File: config.mk
export PLATFORM = asap7
export DESIGN_NAME = temp_conv_pipe_flat
export DESIGN_NICKNAME = d
export VERILOG_FILES = /design/src/rtl/temp_conv_pipe_if.sv /design/src/rtl/temp_conv_pipe.sv /design/src/flat_wrapper.sv
export SDC_FILE = /design/constraint.sdc
export NUM_CORES = 1
export LEC_CHECK = 0
export ABC_AREA = 1
export BUFFER_PORTS_ARGS = -buffer_cell BUFx2_ASAP7_75t_R
export CORE_MARGIN = 2
export CORE_UTILIZATION = 50
export CORNER = TC
export CTS_CLUSTER_DIAMETER = 25
export CTS_CLUSTER_SIZE = 8
export DETAILED_ROUTE_END_ITERATION = 6
export PLACE_DENSITY_LB_ADDON = 0.08
export SLEW_MARGIN = 20
export SYNTH_ARGS = -nofsm -noshare
export SYNTH_HDL_FRONTEND = slang
export SYNTH_SLANG_ARGS = --single-unit
File: constraint.sdc
# times in ps, capacitances in fF
create_clock -name gclk_i -period 310 [get_ports gclk_i]
set_input_delay 77.5 -clock gclk_i [delete_from_list [all_inputs] [get_ports gclk_i]]
set_output_delay 77.5 -clock gclk_i [all_outputs]
set_load 1 [all_outputs]
File: src/rtl/temp_conv_pipe_if.sv
// Request/response stream bundle for temp_conv_pipe: valid/ready request in,
// valid/ready result out.
interface temp_conv_pipe_if #(
   parameter int TEMP_W = 8,
   parameter int CH_W   = 2
);
   logic              in_valid;
   logic              in_ready;
   logic [CH_W-1:0]   in_ch;
   logic              unit;
   logic [TEMP_W-1:0] temperature;
   logic              out_valid;
   logic              out_ready;
   logic [CH_W-1:0]   out_ch;
   logic              out_unit;
   logic [TEMP_W-1:0] data;
   logic              oor;

   modport master (
      output in_valid, in_ch, unit, temperature, out_ready,
      input  in_ready, out_valid, out_ch, out_unit, data, oor
   );

   modport slave (
      input  in_valid, in_ch, unit, temperature, out_ready,
      output in_ready, out_valid, out_ch, out_unit, data, oor
   );
endinterface

File: src/rtl/temp_conv_pipe.sv
// Multi-channel pipelined C<->F converter: two elaboration-time ROMs with
// saturation/oor, stall-on-backpressure, per-channel last-result registers.

module temp_conv_lane #(
   parameter int TEMP_W = 8
) (
   input  logic              gclk_i,
   input  logic              grst_n_i,
   input  logic              en_i,
   input  logic [TEMP_W-1:0] d_i,
   output logic [TEMP_W-1:0] q_o
);
   logic [TEMP_W-1:0] last_q;

   always_ff @(posedge gclk_i or negedge grst_n_i) begin
      if (!grst_n_i)  last_q <= '0;
      else if (en_i)  last_q <= d_i;
   end

   assign q_o = last_q;
endmodule

module temp_conv_pipe #(
   parameter int  TEMP_W = 8,
   parameter int  CH     = 4,
   parameter int  C_MAX  = 100,
   parameter int  F_MAX  = 212,
   localparam int CH_W   = $clog2(CH)
) (
   input  logic                       gclk_i,
   input  logic                       grst_n_i,
   temp_conv_pipe_if.slave            bus,
   output logic [CH-1:0][TEMP_W-1:0]  last_data_o
);
   localparam int DEPTH = 2**TEMP_W;

   // ROM words are {oor, value}
   function automatic logic [TEMP_W:0] cf_word(input int c);
      if (c <= C_MAX) return {1'b0, TEMP_W'((18*c + 5) / 10 + 32)};
      else            return {1'b1, TEMP_W'(F_MAX)};
   endfunction

   function automatic logic [TEMP_W:0] fc_word(input int f);
      if (f < 32)          return {1'b1, TEMP_W'(0)};
      else if (f > F_MAX)  return {1'b1, TEMP_W'(C_MAX)};
      else                 return {1'b0, TEMP_W'((10*(f - 32) + 9) / 18)};
   endfunction

   logic [TEMP_W:0] cf_rom [DEPTH];
   logic [TEMP_W:0] fc_rom [DEPTH];

   for (genvar a = 0; a < DEPTH; a++) begin : g_rom
      assign cf_rom[a] = cf_word(a);
      assign fc_rom[a] = fc_word(a);
   end

   // [0]: address stage, [1]: ROM read stage, [2]: output register
   logic [2:0]                 vld_pipe_q;
   logic [1:0][CH_W-1:0]       ch_pipe_q;
   logic [1:0]                 unit_pipe_q;
   logic [TEMP_W-1:0]          addr_q;
   logic [TEMP_W:0]            cf_q, fc_q;
   logic [CH_W-1:0]            out_ch_q;
   logic                       out_unit_q;
   logic [TEMP_W-1:0]          data_q;
   logic                       oor_q;
   logic [TEMP_W:0]            res_d;
   logic                       advance;
   logic                       out_hs;

   assign advance = !vld_pipe_q[2] || bus.out_ready;
   assign out_hs  = vld_pipe_q[2] && bus.out_ready;
   assign res_d   = unit_pipe_q[1] ? cf_q : fc_q;

   // A stall freezes the whole pipe, ROM reads included, so nothing drops or repeats.
   always_ff @(posedge gclk_i or negedge grst_n_i) begin
      if (!grst_n_i) begin
         vld_pipe_q  <= '0;
         ch_pipe_q   <= '0;
         unit_pipe_q <= '0;
         addr_q      <= '0;
         cf_q        <= '0;
         fc_q        <= '0;
         out_ch_q    <= '0;
         out_unit_q  <= 1'b0;
         data_q      <= '0;
         oor_q       <= 1'b0;
      end else if (advance) begin
         vld_pipe_q      <= {vld_pipe_q[1:0], bus.in_valid};
         ch_pipe_q       <= {ch_pipe_q[0], bus.in_ch};
         unit_pipe_q     <= {unit_pipe_q[0], bus.unit};
         addr_q          <= bus.temperature;
         cf_q            <= cf_rom[addr_q];
         fc_q            <= fc_rom[addr_q];
         out_ch_q        <= ch_pipe_q[1];
         out_unit_q      <= unit_pipe_q[1];
         {oor_q, data_q} <= res_d;
      end
   end

   assign bus.in_ready  = advance;
   assign bus.out_valid = vld_pipe_q[2];
   assign bus.out_ch    = out_ch_q;
   assign bus.out_unit  = out_unit_q;
   assign bus.data      = data_q;
   assign bus.oor       = oor_q;

   for (genvar k = 0; k < CH; k++) begin : g_lane
      temp_conv_lane #(.TEMP_W(TEMP_W)) u_lane (
         .gclk_i   (gclk_i),
         .grst_n_i (grst_n_i),
         .en_i     (out_hs && (out_ch_q == CH_W'(k))),
         .d_i      (data_q),
         .q_o      (last_data_o[k])
      );
   end
endmodule

File: src/flat_wrapper.sv
// flat-port wrapper written by rule: the top's interface ports become plain ports
module temp_conv_pipe_flat 
#(
   parameter int  TEMP_W = 8,
   parameter int  CH     = 4,
   parameter int  C_MAX  = 100,
   parameter int  F_MAX  = 212,
   localparam int CH_W   = $clog2(CH)
)
  (gclk_i, grst_n_i, last_data_o, bus_in_valid, bus_in_ch, bus_unit, bus_temperature, bus_out_ready, bus_in_ready, bus_out_valid, bus_out_ch, bus_out_unit, bus_data, bus_oor);
  temp_conv_pipe_if #(.TEMP_W(TEMP_W), .CH_W((2))) bus_i ();
  input  logic gclk_i;
  input  logic grst_n_i;
  output logic [CH-1:0][TEMP_W-1:0] last_data_o;
  input wire logic [$bits(bus_i.in_valid)-1:0] bus_in_valid;
  input wire logic [$bits(bus_i.in_ch)-1:0] bus_in_ch;
  input wire logic [$bits(bus_i.unit)-1:0] bus_unit;
  input wire logic [$bits(bus_i.temperature)-1:0] bus_temperature;
  input wire logic [$bits(bus_i.out_ready)-1:0] bus_out_ready;
  output wire logic [$bits(bus_i.in_ready)-1:0] bus_in_ready;
  output wire logic [$bits(bus_i.out_valid)-1:0] bus_out_valid;
  output wire logic [$bits(bus_i.out_ch)-1:0] bus_out_ch;
  output wire logic [$bits(bus_i.out_unit)-1:0] bus_out_unit;
  output wire logic [$bits(bus_i.data)-1:0] bus_data;
  output wire logic [$bits(bus_i.oor)-1:0] bus_oor;
  assign bus_i.in_valid = bus_in_valid;
  assign bus_i.in_ch = bus_in_ch;
  assign bus_i.unit = bus_unit;
  assign bus_i.temperature = bus_temperature;
  assign bus_i.out_ready = bus_out_ready;
  assign bus_in_ready = bus_i.in_ready;
  assign bus_out_valid = bus_i.out_valid;
  assign bus_out_ch = bus_i.out_ch;
  assign bus_out_unit = bus_i.out_unit;
  assign bus_data = bus_i.data;
  assign bus_oor = bus_i.oor;
  temp_conv_pipe #(.TEMP_W(TEMP_W), .CH(CH), .C_MAX(C_MAX), .F_MAX(F_MAX)) u_core (.gclk_i(gclk_i), .grst_n_i(grst_n_i), .bus(bus_i), .last_data_o(last_data_o));
endmodule
# Yosys cells after proc, flatten, opt, wreduce, memory -nomap -nowiden
# Memory sizes are Yosys's and may differ from the RTL's. A register that Yosys moved wholly into a read port is not among the register bits.
# Cells that the tools add are included.
dict set report word_totals {
  register_bits 61
  mem_bits_ro 4608
  in_bits 15
  memories 2
}
# memory words width rd rd_ports_with_merged_regs write_ports line
set mem_list {}
lappend mem_list {{(no name shown)} 256 9 1 1 0 temp_conv_pipe.sv:93} ;# cf_q <= cf_rom[addr_q];
lappend mem_list {{(no name shown)} 256 9 1 1 0 temp_conv_pipe.sv:94} ;# fc_q <= fc_rom[addr_q];
dict set report classes {
  n_eq_ne 3
  mux 1
  bitwise_logic 1
  reduce_logical 10
}
# cell n
set ops {}
lappend ops {{2-to-1 mux 9 bit} 1}
lappend ops {{NOT 8 -> 9 bit} 1}
lappend ops {{logical AND 1 bit} 5}
lappend ops {{== test 2 bit (second input constant)} 2}
lappend ops {{logical NOT 1 bit} 3}
lappend ops {{== test 2 x 1 -> 1 bit (second input constant)} 1}
lappend ops {{logical NOT 2 bit} 1}
lappend ops {{logical OR 1 bit} 1}

# Longest topological paths before layout
# Gate-level depths: netlist (run 1).
dict set report depth {
  word_depth 2
  mapped_depth 10
}

# By module
# Synthesis (run 1) repeated with hierarchy kept, for this count alone.
dict set report hier_totals {
  cells_unflattened 635
  hier_area_um2 83.106
}
# mod instances cells_per_inst area_per_inst_um2 seq_area_each_um2
set by_module_without_submodules {}
lappend by_module_without_submodules {temp_conv_pipe 1 495 60.769 17.438}
lappend by_module_without_submodules {temp_conv_lane 4 35 5.584 3.033}

# Worst setup path before layout (run 1)
# Ideal clock, no wire load.
dict set report synth_path {
  path_kind {register to output}
  from {register u_core.vld_pipe_q[2]}
  to {output bus_in_ready}
  arrival_time_ps 193.9
  required_ps 232.5
  setup_slack_ps 38.6
  path_stages_with_launch 5
  path_buffers 2
  cell_sequence {DFFASRHQNx1 > NOR2x1 > INVx1 > BUFx2 > BUFx2}
}
dict set report synth_via {
  elab_chain_len 2
}
# item line
set synth_rtl {}
lappend synth_rtl {{start, declared} temp_conv_pipe.sv:58} ;# logic [2:0] vld_pipe_q;
lappend synth_rtl {{start signal, assigned} temp_conv_pipe.sv:89} ;# vld_pipe_q <= {vld_pipe_q[1:0], bus.in_valid};
lappend synth_rtl {{logical NOT 1 bit} temp_conv_pipe.sv:71} ;# assign advance = !vld_pipe_q[2] || bus.out_ready;
lappend synth_rtl {{logical OR 1 bit} temp_conv_pipe.sv:71}
lappend synth_rtl {{end, declared} flat_wrapper.sv:20} ;# output wire logic [$bits(bus_i.in_ready)-1:0] bus_in_ready;
# Every way passes these cells.

# Final worst setup path (run 1)
dict set report layout_path {
  from {register u_core.addr_q[4]}
  to {register u_core.fc_q[3]}
}
dict set report layout_via {
  elab_chain_len 1
}
# item line
set layout_rtl {}
lappend layout_rtl {{start, declared} temp_conv_pipe.sv:61} ;# logic [TEMP_W-1:0] addr_q;
lappend layout_rtl {{start signal, assigned} temp_conv_pipe.sv:92} ;# addr_q <= bus.temperature;
lappend layout_rtl {{NOT 8 -> 9 bit (implied by the code)} temp_conv_pipe.sv:94}
lappend layout_rtl {{end, declared} temp_conv_pipe.sv:62} ;# logic [TEMP_W:0] cf_q, fc_q;
# Every way passes these cells.
# A chain may end at the register's enable or synchronous reset.

==> results by group, run 1 <==
Synth
  • Syn_area_per_cell: 0.1271 um2
  • Synth top area share: 37.28%
  • Async SR Flop Fraction: 100.0%
  • Register area share after synthesis: 37.28%
  • Mapped Cells: 624
  • Area contributors post-synth: DFFASRHQNx1 37%, AO21x1 12%, NOR2x1 9.2%
  • Top cell type by total area after synthesis: DFFASRHQNx1
  • Post-Syn Area: 79.32 um2
  • Post-synthesis register bit count: 78
  • Most common cell in the synthesized netlist: AO21x1
  • Synth Flop Type: DFFASRHQNx1
  • Synth cell count leaders: 109 x AO21x1, 83 x NOR2x1, 80 x INVx1, 78 x DFFASRHQNx1, 58 x NAND2x1
  • Library cells used by synthesis: 36
  • Synth Warn #: 1

Finish
  • Register Area: 29.57 um2
  • Nets@finish: 785
  • Final core utilization: 58.65%
  • Share of cells above drive strength 1: 22.71%
  • Area Growth Syn to Fin: 15.06%
  • # fillers: 925
  • Final non-filler cell total: 867
  • Area of the multi-input gates: 42.08 um2
  • # diodes: 0

STA
  • Final Slew Violations: 0
  • Tmin final: 300.5 ps
  • RSZ-0062 raised after global routing: false
  • Final period utilization: 96.93%
  • Relative slew slack: 54.07%
  • Worst Tran Pin Value: 147.0 ps
  • Final hold viol count: 0
  • Setup TNS: 0 ps
  • Clk_skew: 4.594 ps
  • FMAX: 3328 MHz
  • Setup violators final: 0

Critical path
  • CP Capture Type: flip-flop
  • Worst-path maximum fanout: 22
  • End point of the critical path: u_core.fc_q[3]$_DFFE_PN0P_
  • Critical Path RT: 370 ps
  • Reg-to-reg endpoint: u_core.fc_q[3]$_DFFE_PN0P_
  • R2R cell count: 6
  • Startpoint types: flip-flop
  • Critical Path Source: u_core.addr_q[4]$_DFFE_PN0P_
  • Reg2Reg Setup Slack: 10 ps
  • Critical Path AT: 360 ps
  • Worst r2r src: u_core.addr_q[4]$_DFFE_PN0P_
  • Setup Crit Path Kind: reg2reg

Global route
  • Number of global-route vias before repair: 5280
  • GRT Util Overall: 7.942%
  • Largest net degree at the start of global routing: 79
  • First-pass GRT wire length: 2.835 mm
  • Grt ovf: 0

Clock network
  • # hold bufs at CTS: 0
  • Clock latency at the later pin of the worst-skew pair: 66 ps
  • CTS buffer count: 9
  • Clk buf depth: 2
  • Clk root buf: BUFx4
  • H-tree depth reported by CTS: 3
  • Worst-path clk slew: 26 ps
  • CTS tree: built
  • TritonCTS Sinks: 78

Route
  • Routed via count: 5884
  • Via density: 6.787
  • 1st-iter DRT viols: 144
  • Drt pass-1 iters: 4
  • DRT Wirelength: 1.791 mm
  • Drt wl/cell: 2.066 um
  • Antenna Violating Nets Remaining: 0
  • Post-route DRC: 0

Placement
  • Final RePlAce weighted congestion: 0.5964
  • Buffers on Ports: 60
  • Placed cells: 850
  • Post-DP HPWL: 1.413 mm

Job
  • Maxcap violations: 0

Die
  • Core area: 155.6 um2
  • Starting Density: 50.97%
  • # IOs: 61
  • Row count: 46
  • Die width: 16.59 um
  • Full die area: 275.4 um2
  • Die height: 16.59 um

Worst hold path
  • Worst min-delay path class: in2reg

Status
  • Outcome: complete, no violations

Power
  • Leakage Power: 0.05873 uW
  • Final Total Pwr: 1786 uW
  • VDD IR-drop max: 0.004420 V
  • Pwr dens: 19570 nW/um2
==> logic make-up after synthesis <==
| kind of cell | Yosys count | share of synthesized area, % |
|---|---|---|
| compound gates | 224 | 29.49 |
| xor+xnor | 3 | 0.6250 |
| buf+inv | 123 | 9.687 |
| flops | 78 | 37.28 |
| other cells | 1 | 0.05515 |
| simple gates | 195 | 22.87 |
==> critical path, stage by stage, from the launching register on <==
cell         delay [ps]
DFFASRHQNx1          79
BUFx3                54
AND2x2               46
AO21x1               35
OA211x2              45
AOI21x1              15
OAI21x1              12
==> final cells by class <==
class                   instances  share of cell area [%]
clock buffers                  13                   1.837
clock inverters                 3                  0.3036
inverters                      88                   4.394
multi-input cells             422                   46.11
flip-flops and latches         78                   32.40
well taps                      92                   2.940
tie cells                      78                   3.739
repair buffers                 93                   8.276
==> how the worst min path moves through the flow <==
| stage | slack, ps | endpoint | startpoint | cells after the start |
|---|---|---|---|---|
| 2_1_floorplan | 56 | u_core.cf_q[8]$_DFFE_PN0P_ | u_core.cf_q[8]$_DFFE_PN0P_ | 1 |
| 3_3_place_gp | 58 | u_core.ch_pipe_q[3]$_DFFE_PN0P_ | u_core.ch_pipe_q[3]$_DFFE_PN0P_ | 1 |
| 3_5_place_dp | 59 | u_core.cf_q[8]$_DFFE_PN0P_ | u_core.cf_q[8]$_DFFE_PN0P_ | 1 |
| 4_1_cts | 27 | u_core.addr_q[4]$_DFFE_PN0P_ | bus_temperature[4] | 2 |
| 5_1_grt | 23 | u_core.addr_q[4]$_DFFE_PN0P_ | bus_temperature[4] | 2 |
| 6_report | 28 | u_core.addr_q[4]$_DFFE_PN0P_ | bus_temperature[4] | 2 |
==> report_power, final <==
part           total (uW)  internal, uW  switching (uW)
clock                 214           106             108
combinational        1020           421             604
sequential            547           467            80.1
==> stage by stage <==
step / worst slack (ps) / hold WS, ps / instance area [um2]
5_1_grt: 3.786 / 23.42 / 91.26
3_5_place_dp: 13.53 / 58.86 / 89.16
2_1_floorplan: 38.56 / 55.60 / 82.68
3_3_place_gp: 17.19 / 58.47 / 89.16
4_1_cts: 9.291 / 26.89 / 91.20
6_report: 9.532 / 27.71 / 91.26
==> cells in the final DEF (no fill, tap or decap), types with 2 or more instances in the layout <==
cell type and instances:
AND2x2 22, AND3x1 10, AO21x1 109, AO32x1 2, AOI21x1 34, AOI221x1 3, AOI22x1 4, BUFx10 2
BUFx2 60, BUFx3 28, BUFx4 9, BUFx6f 5, BUFx8 2, DFFASRHQNx1 78, INVx1 79, INVx2 8
INVx4 2, NAND2x1 58, NAND2x2 3, NAND3x1 3, NOR2x1 82, NOR2x2 8, NOR3x1 3, OA211x2 3
OA21x2 13, OA22x2 6, OAI21x1 47, OAI22x1 2, OR3x1 5, TIEHIx1 78
==> sequential cells by signal, summed over array words and instances, names as in the netlist, 3 cells and up <==
| signal | cells |
|---|---|
| u_core.g_lane.u_lane.q_o | 32 |
| u_core.cf_q | 9 |
| u_core.ch_pipe_q | 4 |
| u_core.bus.data | 8 |
| u_core.fc_q | 8 |
| u_core.vld_pipe_q | 3 |
| u_core.addr_q | 8 |
==> what timing repair did <==
action | in CTS | in global routing
resized for setup | 0 | 1
endpoints found under the setup margin | 1 | 1
setup buffers | 1 | 0
==> layer usage <==
layer | global-route usage, % | wire [um]
M7 | 0.04105 | 0
M5 | 1.940 | 43
M6 | 0.08893 | 1
M2 | 17.16 | 662
M3 | 17.05 | 934
M4 | 2.035 | 149
Power figures use the tool's default switching activity.
==> inputs of run 2 (changes only) <==
Settings changed: ABC_AREA 1 to 0.
==> run 2 against run 1 <==
- cell count decreased by 2.4%
- worst setup slack lost 8.6 ps
- flip-flop and latch count unchanged
- register-to-register slack lost 9 ps
- combinational power about the same
- design area up 0.42%
- clock power shrank 17%
- critical path type unchanged
- largest power group unchanged
- highest routed layer is now M5
==> results by group, run 2 <==
Status
  • Outcome: complete, no violations (unchanged)

Critical path
  • Largest stage delay, worst path: 71 ps (was 79 ps)
  • Worst r2r src: u_core.addr_q[4]$_DFFE_PN0P_ (unchanged)
  • Critical Path AT: 356 ps (was 360 ps)
  • Worst-path maximum fanout: 27 (was 22)
  • CP Capture Type: flip-flop (unchanged)
  • Critical Path Slowest Stage Cell: DFFASRHQNx1 (unchanged)
  • Crit-path cells: BUFx10 > OA21x2 > XNOR2x1 > OA211x2 > OAI21x1 > AND4x1 > OA222x2 (was BUFx3 > AND2x2 > AO21x1 > OA211x2 > AOI21x1 > OAI21x1)
  • CP delay by family, top: compound AO/OA/AOI/OAI gates (unchanged)
  • Startpoint types: flip-flop (unchanged)
  • WP buf/inv: 1 (unchanged)
  • Reg-to-reg endpoint: u_core.fc_q[0]$_DFFE_PN0P_ (was u_core.fc_q[3]$_DFFE_PN0P_)
  • Reg2Reg Setup Slack: 0.9 ps (was 10 ps)
  • Setup Crit Path Kind: reg2reg (unchanged)
  • R2R cell count: 7 (was 6)
  • Critical Path RT: 357 ps (was 370 ps)

Synth
  • Library cells used by synthesis: 44 (was 36)
  • Post-synthesis register bit count: 78 (unchanged)
  • Area contributors post-synth: DFFASRHQNx1 37%, AO21x1 9.5%, OA21x2 7.2% (was DFFASRHQNx1 37%, AO21x1 12%, NOR2x1 9.2%)
  • Post-Syn Area: 80.53 um2 (was 79.32 um2)
  • Mapped Cells: 622 (was 624)
  • Synth cell count leaders: 87 x AO21x1, 78 x DFFASRHQNx1, 72 x INVx1, 57 x OA21x2, 41 x BUFx2 (was 109 x AO21x1, 83 x NOR2x1, 80 x INVx1, 78 x DFFASRHQNx1, 58 x NAND2x1)
  • Compound-cell area share of the yosys netlist: 32.54% (was 29.49%)
  • Synth Warn #: 1 (unchanged)
  • Simple-Gate Fraction of Synth Area: 17.44% (was 22.87%)
  • Async SR Flop Fraction: 100.0% (unchanged)
  • Main combinational cell family by area after synthesis: compound AO/OA/AOI/OAI gates (unchanged)
  • Top cell type by total area after synthesis: DFFASRHQNx1 (unchanged)
  • XOR/XNOR Fraction of Synth Area: 1.448% (was 0.6250%)
  • Synth Flop Type: DFFASRHQNx1 (unchanged)
  • Register area share after synthesis: 36.72% (was 37.28%)
  • Synth top area share: 36.72% (was 37.28%)
  • Adder-Cell Fraction of Synth Area: 0.6518% (was 0%)
  • Most common cell in the synthesized netlist: AO21x1 (unchanged)
  • Syn_area_per_cell: 0.1295 um2 (was 0.1271 um2)

Finish
  • Final core utilization: 58.39% (was 58.65%)
  • # fillers: 863 (was 925)
  • Most frequent cells in the layout: 87 x AO21x1, 78 x DFFASRHQNx1, 78 x TIEHIx1 (was 109 x AO21x1, 82 x NOR2x1, 79 x INVx1)
  • Area Growth Syn to Fin: 13.80% (was 15.06%)
  • Nets@finish: 766 (was 785)
  • Final non-filler cell total: 846 (was 867)
  • Most common cell after layout, fill and taps aside: AO21x1 (unchanged)
  • # diodes: 0 (unchanged)
  • Register Area: 29.57 um2 (unchanged)
  • Largest register FFs: 32 (unchanged)
  • Area of the multi-input gates: 42.14 um2 (was 42.08 um2)
  • Share of cells above drive strength 1: 35.68% (was 22.71%)
  • Final instance area: 91.64 um2 (was 91.26 um2)

Placement
  • Area after DPL: 89.43 um2 (was 89.16 um2)
  • Buffers on Ports: 60 (unchanged)
  • Final RePlAce weighted congestion: 0.5707 (was 0.5964)
  • Placed cells: 828 (was 850)
  • Post-DP HPWL: 1.443 mm (was 1.413 mm)

Die
  • Die height: 16.69 um (was 16.59 um)
  • # IOs: 61 (unchanged)
  • Die width: 16.69 um (was 16.59 um)
  • Full die area: 278.6 um2 (was 275.4 um2)
  • Core area: 156.9 um2 (was 155.6 um2)
  • Starting Density: 51.31% (was 50.97%)
  • Row count: 46 (unchanged)

STA
  • Tmin final: 309.1 ps (was 300.5 ps)
  • Final Slew Violations: 0 (unchanged)
  • FMAX: 3235 MHz (was 3328 MHz)
  • Final period utilization: 99.71% (was 96.93%)
  • Relative slew slack: 67.74% (was 54.07%)
  • Worst hold slack: 30.21 ps (was 27.71 ps)
  • Setup violators final: 0 (unchanged)
  • Final hold viol count: 0 (unchanged)
  • Clk_skew: 5.323 ps (was 4.594 ps)
  • Worst Tran Pin Value: 103.2 ps (was 147.0 ps)

Clock network
  • Worst-path clk slew: 25 ps (was 26 ps)
  • TritonCTS Sinks: 78 (unchanged)
  • Clk buf depth: 2 (unchanged)
  • CTS tree: built (unchanged)
  • CTS buffer count: 9 (unchanged)
  • Clock latency at the later pin of the worst-skew pair: 65 ps (was 66 ps)
  • Clk root buf: BUFx4 (unchanged)
  • H-tree depth reported by CTS: 3 (unchanged)

Global route
  • M2 Resource Use GR: 19.68% (was 17.16%)
  • M3 Use GR: 17.41% (was 17.05%)
  • Grt ovf: 0 (unchanged)
  • Largest net degree at the start of global routing: 54 (was 79)
  • GRT Util Overall: 8.443% (was 7.942%)
  • Number of global-route vias before repair: 5518 (was 5280)
  • First-pass GRT wire length: 3.072 mm (was 2.835 mm)
  • Busiest grt layer: M2 (unchanged)
  • M4 Resource Use GR: 1.977% (was 2.035%)

Power
  • Comb power frac: 58.5% (was 57.4%)
  • Clk pwr share: 10.3% (was 12.0%)
  • Pwr dens: 18660 nW/um2 (was 19570 nW/um2)
  • Internal power: 1040 uW (was 993.8 uW)
  • NetSw: 669.4 uW (was 792.1 uW)
  • VDD IR-drop max: 0.003863 V (was 0.004420 V)
  • Leakage Power: 0.06141 uW (was 0.05873 uW)
  • Flop pwr share: 31.1% (was 30.6%)
  • Switching Fraction: 39.15% (was 44.35%)

Worst hold path
  • Min-delay src: bus_in_ch[1] (was bus_temperature[4])
  • Worst Hold Depth: 2 (unchanged)
  • Worst min-delay path class: in2reg (unchanged)
  • Min-Delay Endpoint: u_core.ch_pipe_q[1]$_DFFE_PN0P_ (was u_core.addr_q[4]$_DFFE_PN0P_)

Route
  • Drt wl/cell: 2.384 um (was 2.066 um)
  • DRT Wirelength: 2.017 mm (was 1.791 mm)
  • Drt pass-1 iters: 4 (unchanged)
  • 1st-iter DRT viols: 215 (was 144)
  • Routed via count: 6541 (was 5884)
  • Antenna Violating Nets Remaining: 0 (unchanged)
  • Via density: 7.732 (was 6.787)
  • Post-route DRC: 0 (unchanged)

Job
  • Maxcap violations: 0 (unchanged)
[run 2: cell count changes after synthesis, sizes merged, moves of 19 or more]
cell	change
AOI21	-20
OA21	+44
OR3	+27
AO21	-22
OAI21	-39
NOR2	-74
NAND2	-19
BUF	+24
OA211	+25
[run 2: timing repair]
| item | 4_1_cts | 5_1_grt |
|---|---|---|
| resized for setup | 1 | 9 |
| pin swaps | 0 | 1 |
| endpoints found under the setup margin | 1 | 5 |
| setup buffers | 0 | 3 |
| hold buffers | 0 | 0 |
| cloned | 0 | 1 |
[run 2: per-layer routing]
metal / routed length (um) / up-vias
M1: - / 2333
M2: 724 / 3681
M3: 1039 / 473
M4: 205 / 54
M5: 48 / 0
M6: 0 / 0
M7: 0 / -
[run 2: worst reg2reg max path, stage delays in order (launching register included)]
cell         delay [ps]
DFFASRHQNx1          71
BUFx10               38
OA21x2               48
XNOR2x1              22
OA211x2              38
OAI21x1              13
AND4x1               31
OA222x2              33
[run 2: kinds of logic (layout without fill, tap and decap cells)]
| family | count (synthesis) | after routing |
|---|---|---|
| XOR/XNOR | 7 | 7 |
| buffers and inverters | 134 | 189 |
| other | 1 | 78 |
| flip-flops | 78 | 78 |
| AO/OA/AOI/OAI | 242 | 242 |
| AND/OR/NAND/NOR | 156 | 156 |
| adder cells (fa/ha/maj) | 4 | 4 |
[run 2: worst max path at each step]
stage,from,slack (ps),endpoint,cells past startpoint
6_report,u_core.addr_q[4]$_DFFE_PN0P_,0.9,u_core.fc_q[0]$_DFFE_PN0P_,7
5_1_grt,u_core.addr_q[4]$_DFFE_PN0P_,-1,u_core.fc_q[0]$_DFFE_PN0P_,7
4_1_cts,u_core.addr_q[3]$_DFFE_PN0P_,3,u_core.fc_q[0]$_DFFE_PN0P_,7
3_5_place_dp,u_core.addr_q[3]$_DFFE_PN0P_,8,u_core.fc_q[0]$_DFFE_PN0P_,7
3_3_place_gp,u_core.addr_q[3]$_DFFE_PN0P_,11,u_core.fc_q[0]$_DFFE_PN0P_,7
2_1_floorplan,bus_out_ready,26,bus_in_ready,4
[run 2: power groups by stage]
| stage | clock network (uW) | registers, uW | logic [uW] |
|---|---|---|---|
| after floorplan | 0 | 535 | 792 |
| after global placement | 0 | 541 | 978 |
| after detailed placement | 0 | 543 | 985 |
| after CTS | 180 | 533 | 988 |
| after global routing | 191 | 539 | 1040 |
| final | 177 | 532 | 1000 |
[run 2: stage by stage]
stage          setup WS [ps]  total power, uW  setup TNS (ps)
2_1_floorplan          26.32             1327               0
3_3_place_gp           10.75             1520               0
3_5_place_dp           7.898             1528               0
4_1_cts                3.213             1701               0
5_1_grt               -1.212             1774          -1.212
6_report              0.9144             1710               0
[run 2: cell type report]
class                      count  area share [%]
multi-input combinational    409           45.98
timing repair buffer         100           9.785
tap                           92           2.928
clock buffer                  11           1.305
inverter                      75           3.739
sequential                    78           32.27
tie                           78           3.723
clock inverter                 3          0.2705
==> inputs of run 3 (changes only) <==
Settings changed: PLACE_DENSITY from default to 0.71, PLACE_DENSITY_LB_ADDON 0.08 to default.
Clock period 310 ps to 400 ps, I/O delays scaled along.
==> run 3 against run 2 <==
- critical path depth is the same
- cell count shrank 2.0%
- combinational power shrank 26%
- clock power shrank 19%
- non-clock buffer count shrank 19
- worst hold slack gained 21 ps
- largest power group unchanged
- highest routed layer unchanged
==> results by group, run 3 (synthesized netlist as in run 2, its figures left out) <==
Route
  • Routed via count: 6368 (was 6541)
  • Drt wl/cell: 2.318 um (was 2.384 um)
  • Post-route DRC: 0 (unchanged)
  • DRT Wirelength: 1.922 mm (was 2.017 mm)
  • Drt pass-1 iters: 4 (unchanged)
  • 1st-iter DRT viols: 188 (was 215)
  • Via density: 7.682 (was 7.732)
  • Antenna Violating Nets Remaining: 0 (unchanged)

Finish
  • # diodes: 0 (unchanged)
  • Largest register FFs: 32 (unchanged)
  • Share of cells above drive strength 1: 33.92% (was 35.68%)
  • Most frequent cells in the layout: 87 x AO21x1, 78 x DFFASRHQNx1, 78 x TIEHIx1 (unchanged)
  • Nets@finish: 747 (was 766)
  • Area of the multi-input gates: 41.93 um2 (was 42.14 um2)
  • # fillers: 855 (was 863)
  • Register Area: 29.57 um2 (unchanged)
  • Final instance area: 89.17 um2 (was 91.64 um2)
  • Final non-filler cell total: 829 (was 846)
  • Area Growth Syn to Fin: 10.74% (was 13.80%)
  • Most common cell after layout, fill and taps aside: AO21x1 (unchanged)

Critical path
  • Critical Path AT: 395 ps (was 356 ps)
  • Startpoint types: flip-flop (unchanged)
  • WP buf/inv: 1 (unchanged)
  • Worst-path maximum fanout: 27 (unchanged)
  • CP delay by family, top: compound AO/OA/AOI/OAI gates (unchanged)
  • Setup Crit Path Kind: reg2reg (unchanged)
  • Crit-path cells: BUFx3 > OA21x2 > XNOR2x1 > OA211x2 > OAI21x1 > AND4x1 > OA222x2 (was BUFx10 > OA21x2 > XNOR2x1 > OA211x2 > OAI21x1 > AND4x1 > OA222x2)
  • Critical Path RT: 446 ps (was 357 ps)
  • Critical Path Slowest Stage Cell: DFFASRHQNx1 (unchanged)
  • Largest stage delay, worst path: 87 ps (was 71 ps)
  • CP Capture Type: flip-flop (unchanged)

Global route
  • Grt ovf: 0 (unchanged)
  • Largest net degree at the start of global routing: 52 (was 54)
  • First-pass GRT wire length: 2.941 mm (was 3.072 mm)
  • GRT Util Overall: 8.020% (was 8.443%)
  • Number of global-route vias before repair: 5489 (was 5518)

Power
  • VDD IR-drop max: 0.003496 V (was 0.003863 V)
  • Pwr dens: 14610 nW/um2 (was 18660 nW/um2)
  • Switching Fraction: 39.63% (was 39.15%)
  • Comb power frac: 56.5% (was 58.5%)
  • Flop pwr share: 32.4% (was 31.1%)
  • Internal power: 786.6 uW (was 1040 uW)
  • Clk pwr share: 11.1% (was 10.3%)
  • Leakage Power: 0.05769 uW (was 0.06141 uW)
  • NetSw: 516.4 uW (was 669.4 uW)

STA
  • Relative slew slack: 48.48% (was 67.74%)
  • Worst Tran Pin Value: 164.9 ps (was 103.2 ps)
  • Setup TNS: 0 ps (unchanged)
  • FMAX: 2872 MHz (was 3235 MHz)
  • Setup violators final: 0 (unchanged)
  • Worst Slack Setup Final: 51.86 ps (was 0.9144 ps)
  • Final period utilization: 87.04% (was 99.71%)
  • Final Slew Violations: 0 (unchanged)
  • Clk_skew: 4.188 ps (was 5.323 ps)
  • Final hold viol count: 0 (unchanged)
  • Tmin final: 348.1 ps (was 309.1 ps)
  • Worst hold slack: 51.42 ps (was 30.21 ps)
  • RSZ-0062 raised after global routing: false

Die
  • Die height: 16.69 um (unchanged)
  • # IOs: 61 (unchanged)
  • Row count: 46 (unchanged)
  • Starting Density: 51.31% (unchanged)
  • Full die area: 278.6 um2 (unchanged)
  • Core area: 156.9 um2 (unchanged)
  • Die width: 16.69 um (unchanged)

Clock network
  • # hold bufs at CTS: 0 (unchanged)
  • TritonCTS Sinks: 78 (unchanged)
  • Postcts setup bufs: 0 (unchanged)
  • H-tree depth reported by CTS: 3 (unchanged)
  • CTS tree: built (unchanged)
  • Clock latency at the later pin of the worst-skew pair: 64 ps (was 65 ps)
  • CTS buffer count: 9 (unchanged)
  • Worst-path clk slew: 25 ps (about the same)
  • Cts repair resizes: 0 (was 1)
  • Clk root buf: BUFx4 (unchanged)
  • Clk buf depth: 2 (unchanged)

Placement
  • Area after DPL: 87.54 um2 (was 89.43 um2)
  • Post-DP HPWL: 1.358 mm (was 1.443 mm)
  • Placed cells: 813 (was 828)
  • Final RePlAce weighted congestion: 0.6205 (was 0.5707)
  • Setup slack after placement: 62.18 ps (was 7.898 ps)
  • Buffers on Ports: 60 (unchanged)

Worst hold path
  • Worst min-delay path class: reg2reg (was in2reg)

Job
  • Maxcap violations: 0 (unchanged)

Status
  • Outcome: complete, no violations (unchanged)
[run 3: power groups by stage]
stage          clock network, uW  logic, uW  registers [uW]
6_report                     144        736             422
5_1_grt                      154        768             428
4_1_cts                      146        735             422
3_5_place_dp                   0        733             430
3_3_place_gp                   0        726             428
2_1_floorplan                  0        614             415
[run 3: area by class of cell]
cell class / count / area share [%]
timing repair buffer: 81 / 7.358
inverter: 75 / 3.793
sequential: 78 / 33.16
tie: 78 / 3.826
clock buffer: 12 / 1.422
multi-input combinational: 409 / 47.02
tap: 92 / 3.009
clock inverter: 4 / 0.4088
[run 3: metrics by stage]
stage                     utilization (%)  power, uW
final                               56.82       1303
after global routing                56.82       1351
after CTS                           56.82       1303
after detailed placement            55.78       1163
after global placement              55.78       1155
after floorplan                         -       1029
[run 3: path summary, 6_finish.rpt]
check | from | to | slack (ps) | cells past startpoint
setup / recovery | u_core.addr_q[3]$_DFFE_PN0P_ | u_core.fc_q[0]$_DFFE_PN0P_ | 52 | 7
hold / removal | u_core.vld_pipe_q[1]$_DFFE_PN0P_ | u_core.vld_pipe_q[2]$_DFFE_PN0P_ | 51 | 1
setup reg to reg | u_core.addr_q[3]$_DFFE_PN0P_ | u_core.fc_q[0]$_DFFE_PN0P_ | 52 | 7
hold reg to reg | u_core.vld_pipe_q[1]$_DFFE_PN0P_ | u_core.vld_pipe_q[2]$_DFFE_PN0P_ | 51 | 1
max in group asynchronous | grst_n_i | u_core.g_lane[0].u_lane.q_o[3]$_DFFE_PN0P_ | 245 | 2
min in group asynchronous | grst_n_i | u_core.ch_pipe_q[3]$_DFFE_PN0P_ | 53 | 1
[run 3: worst register-to-register path, stage delays in order (launching register included)]
cell         delay [ps]
DFFASRHQNx1          87
BUFx3                55
OA21x2               51
XNOR2x1              23
OA211x2              39
OAI21x1              13
AND4x1               30
OA222x2              33
[run 3: routing by layer]
| layer | global-route usage [%] | vias to the layer above | routed length, um |
|---|---|---|---|
| M7 | 0 | - | 0 |
| M6 | 0 | 0 | 0 |
| M5 | 1.953 | 0 | 53 |
| M4 | 1.852 | 57 | 231 |
| M3 | 16.63 | 527 | 986 |
| M2 | 18.36 | 3486 | 651 |
| M1 | - | 2298 | - |
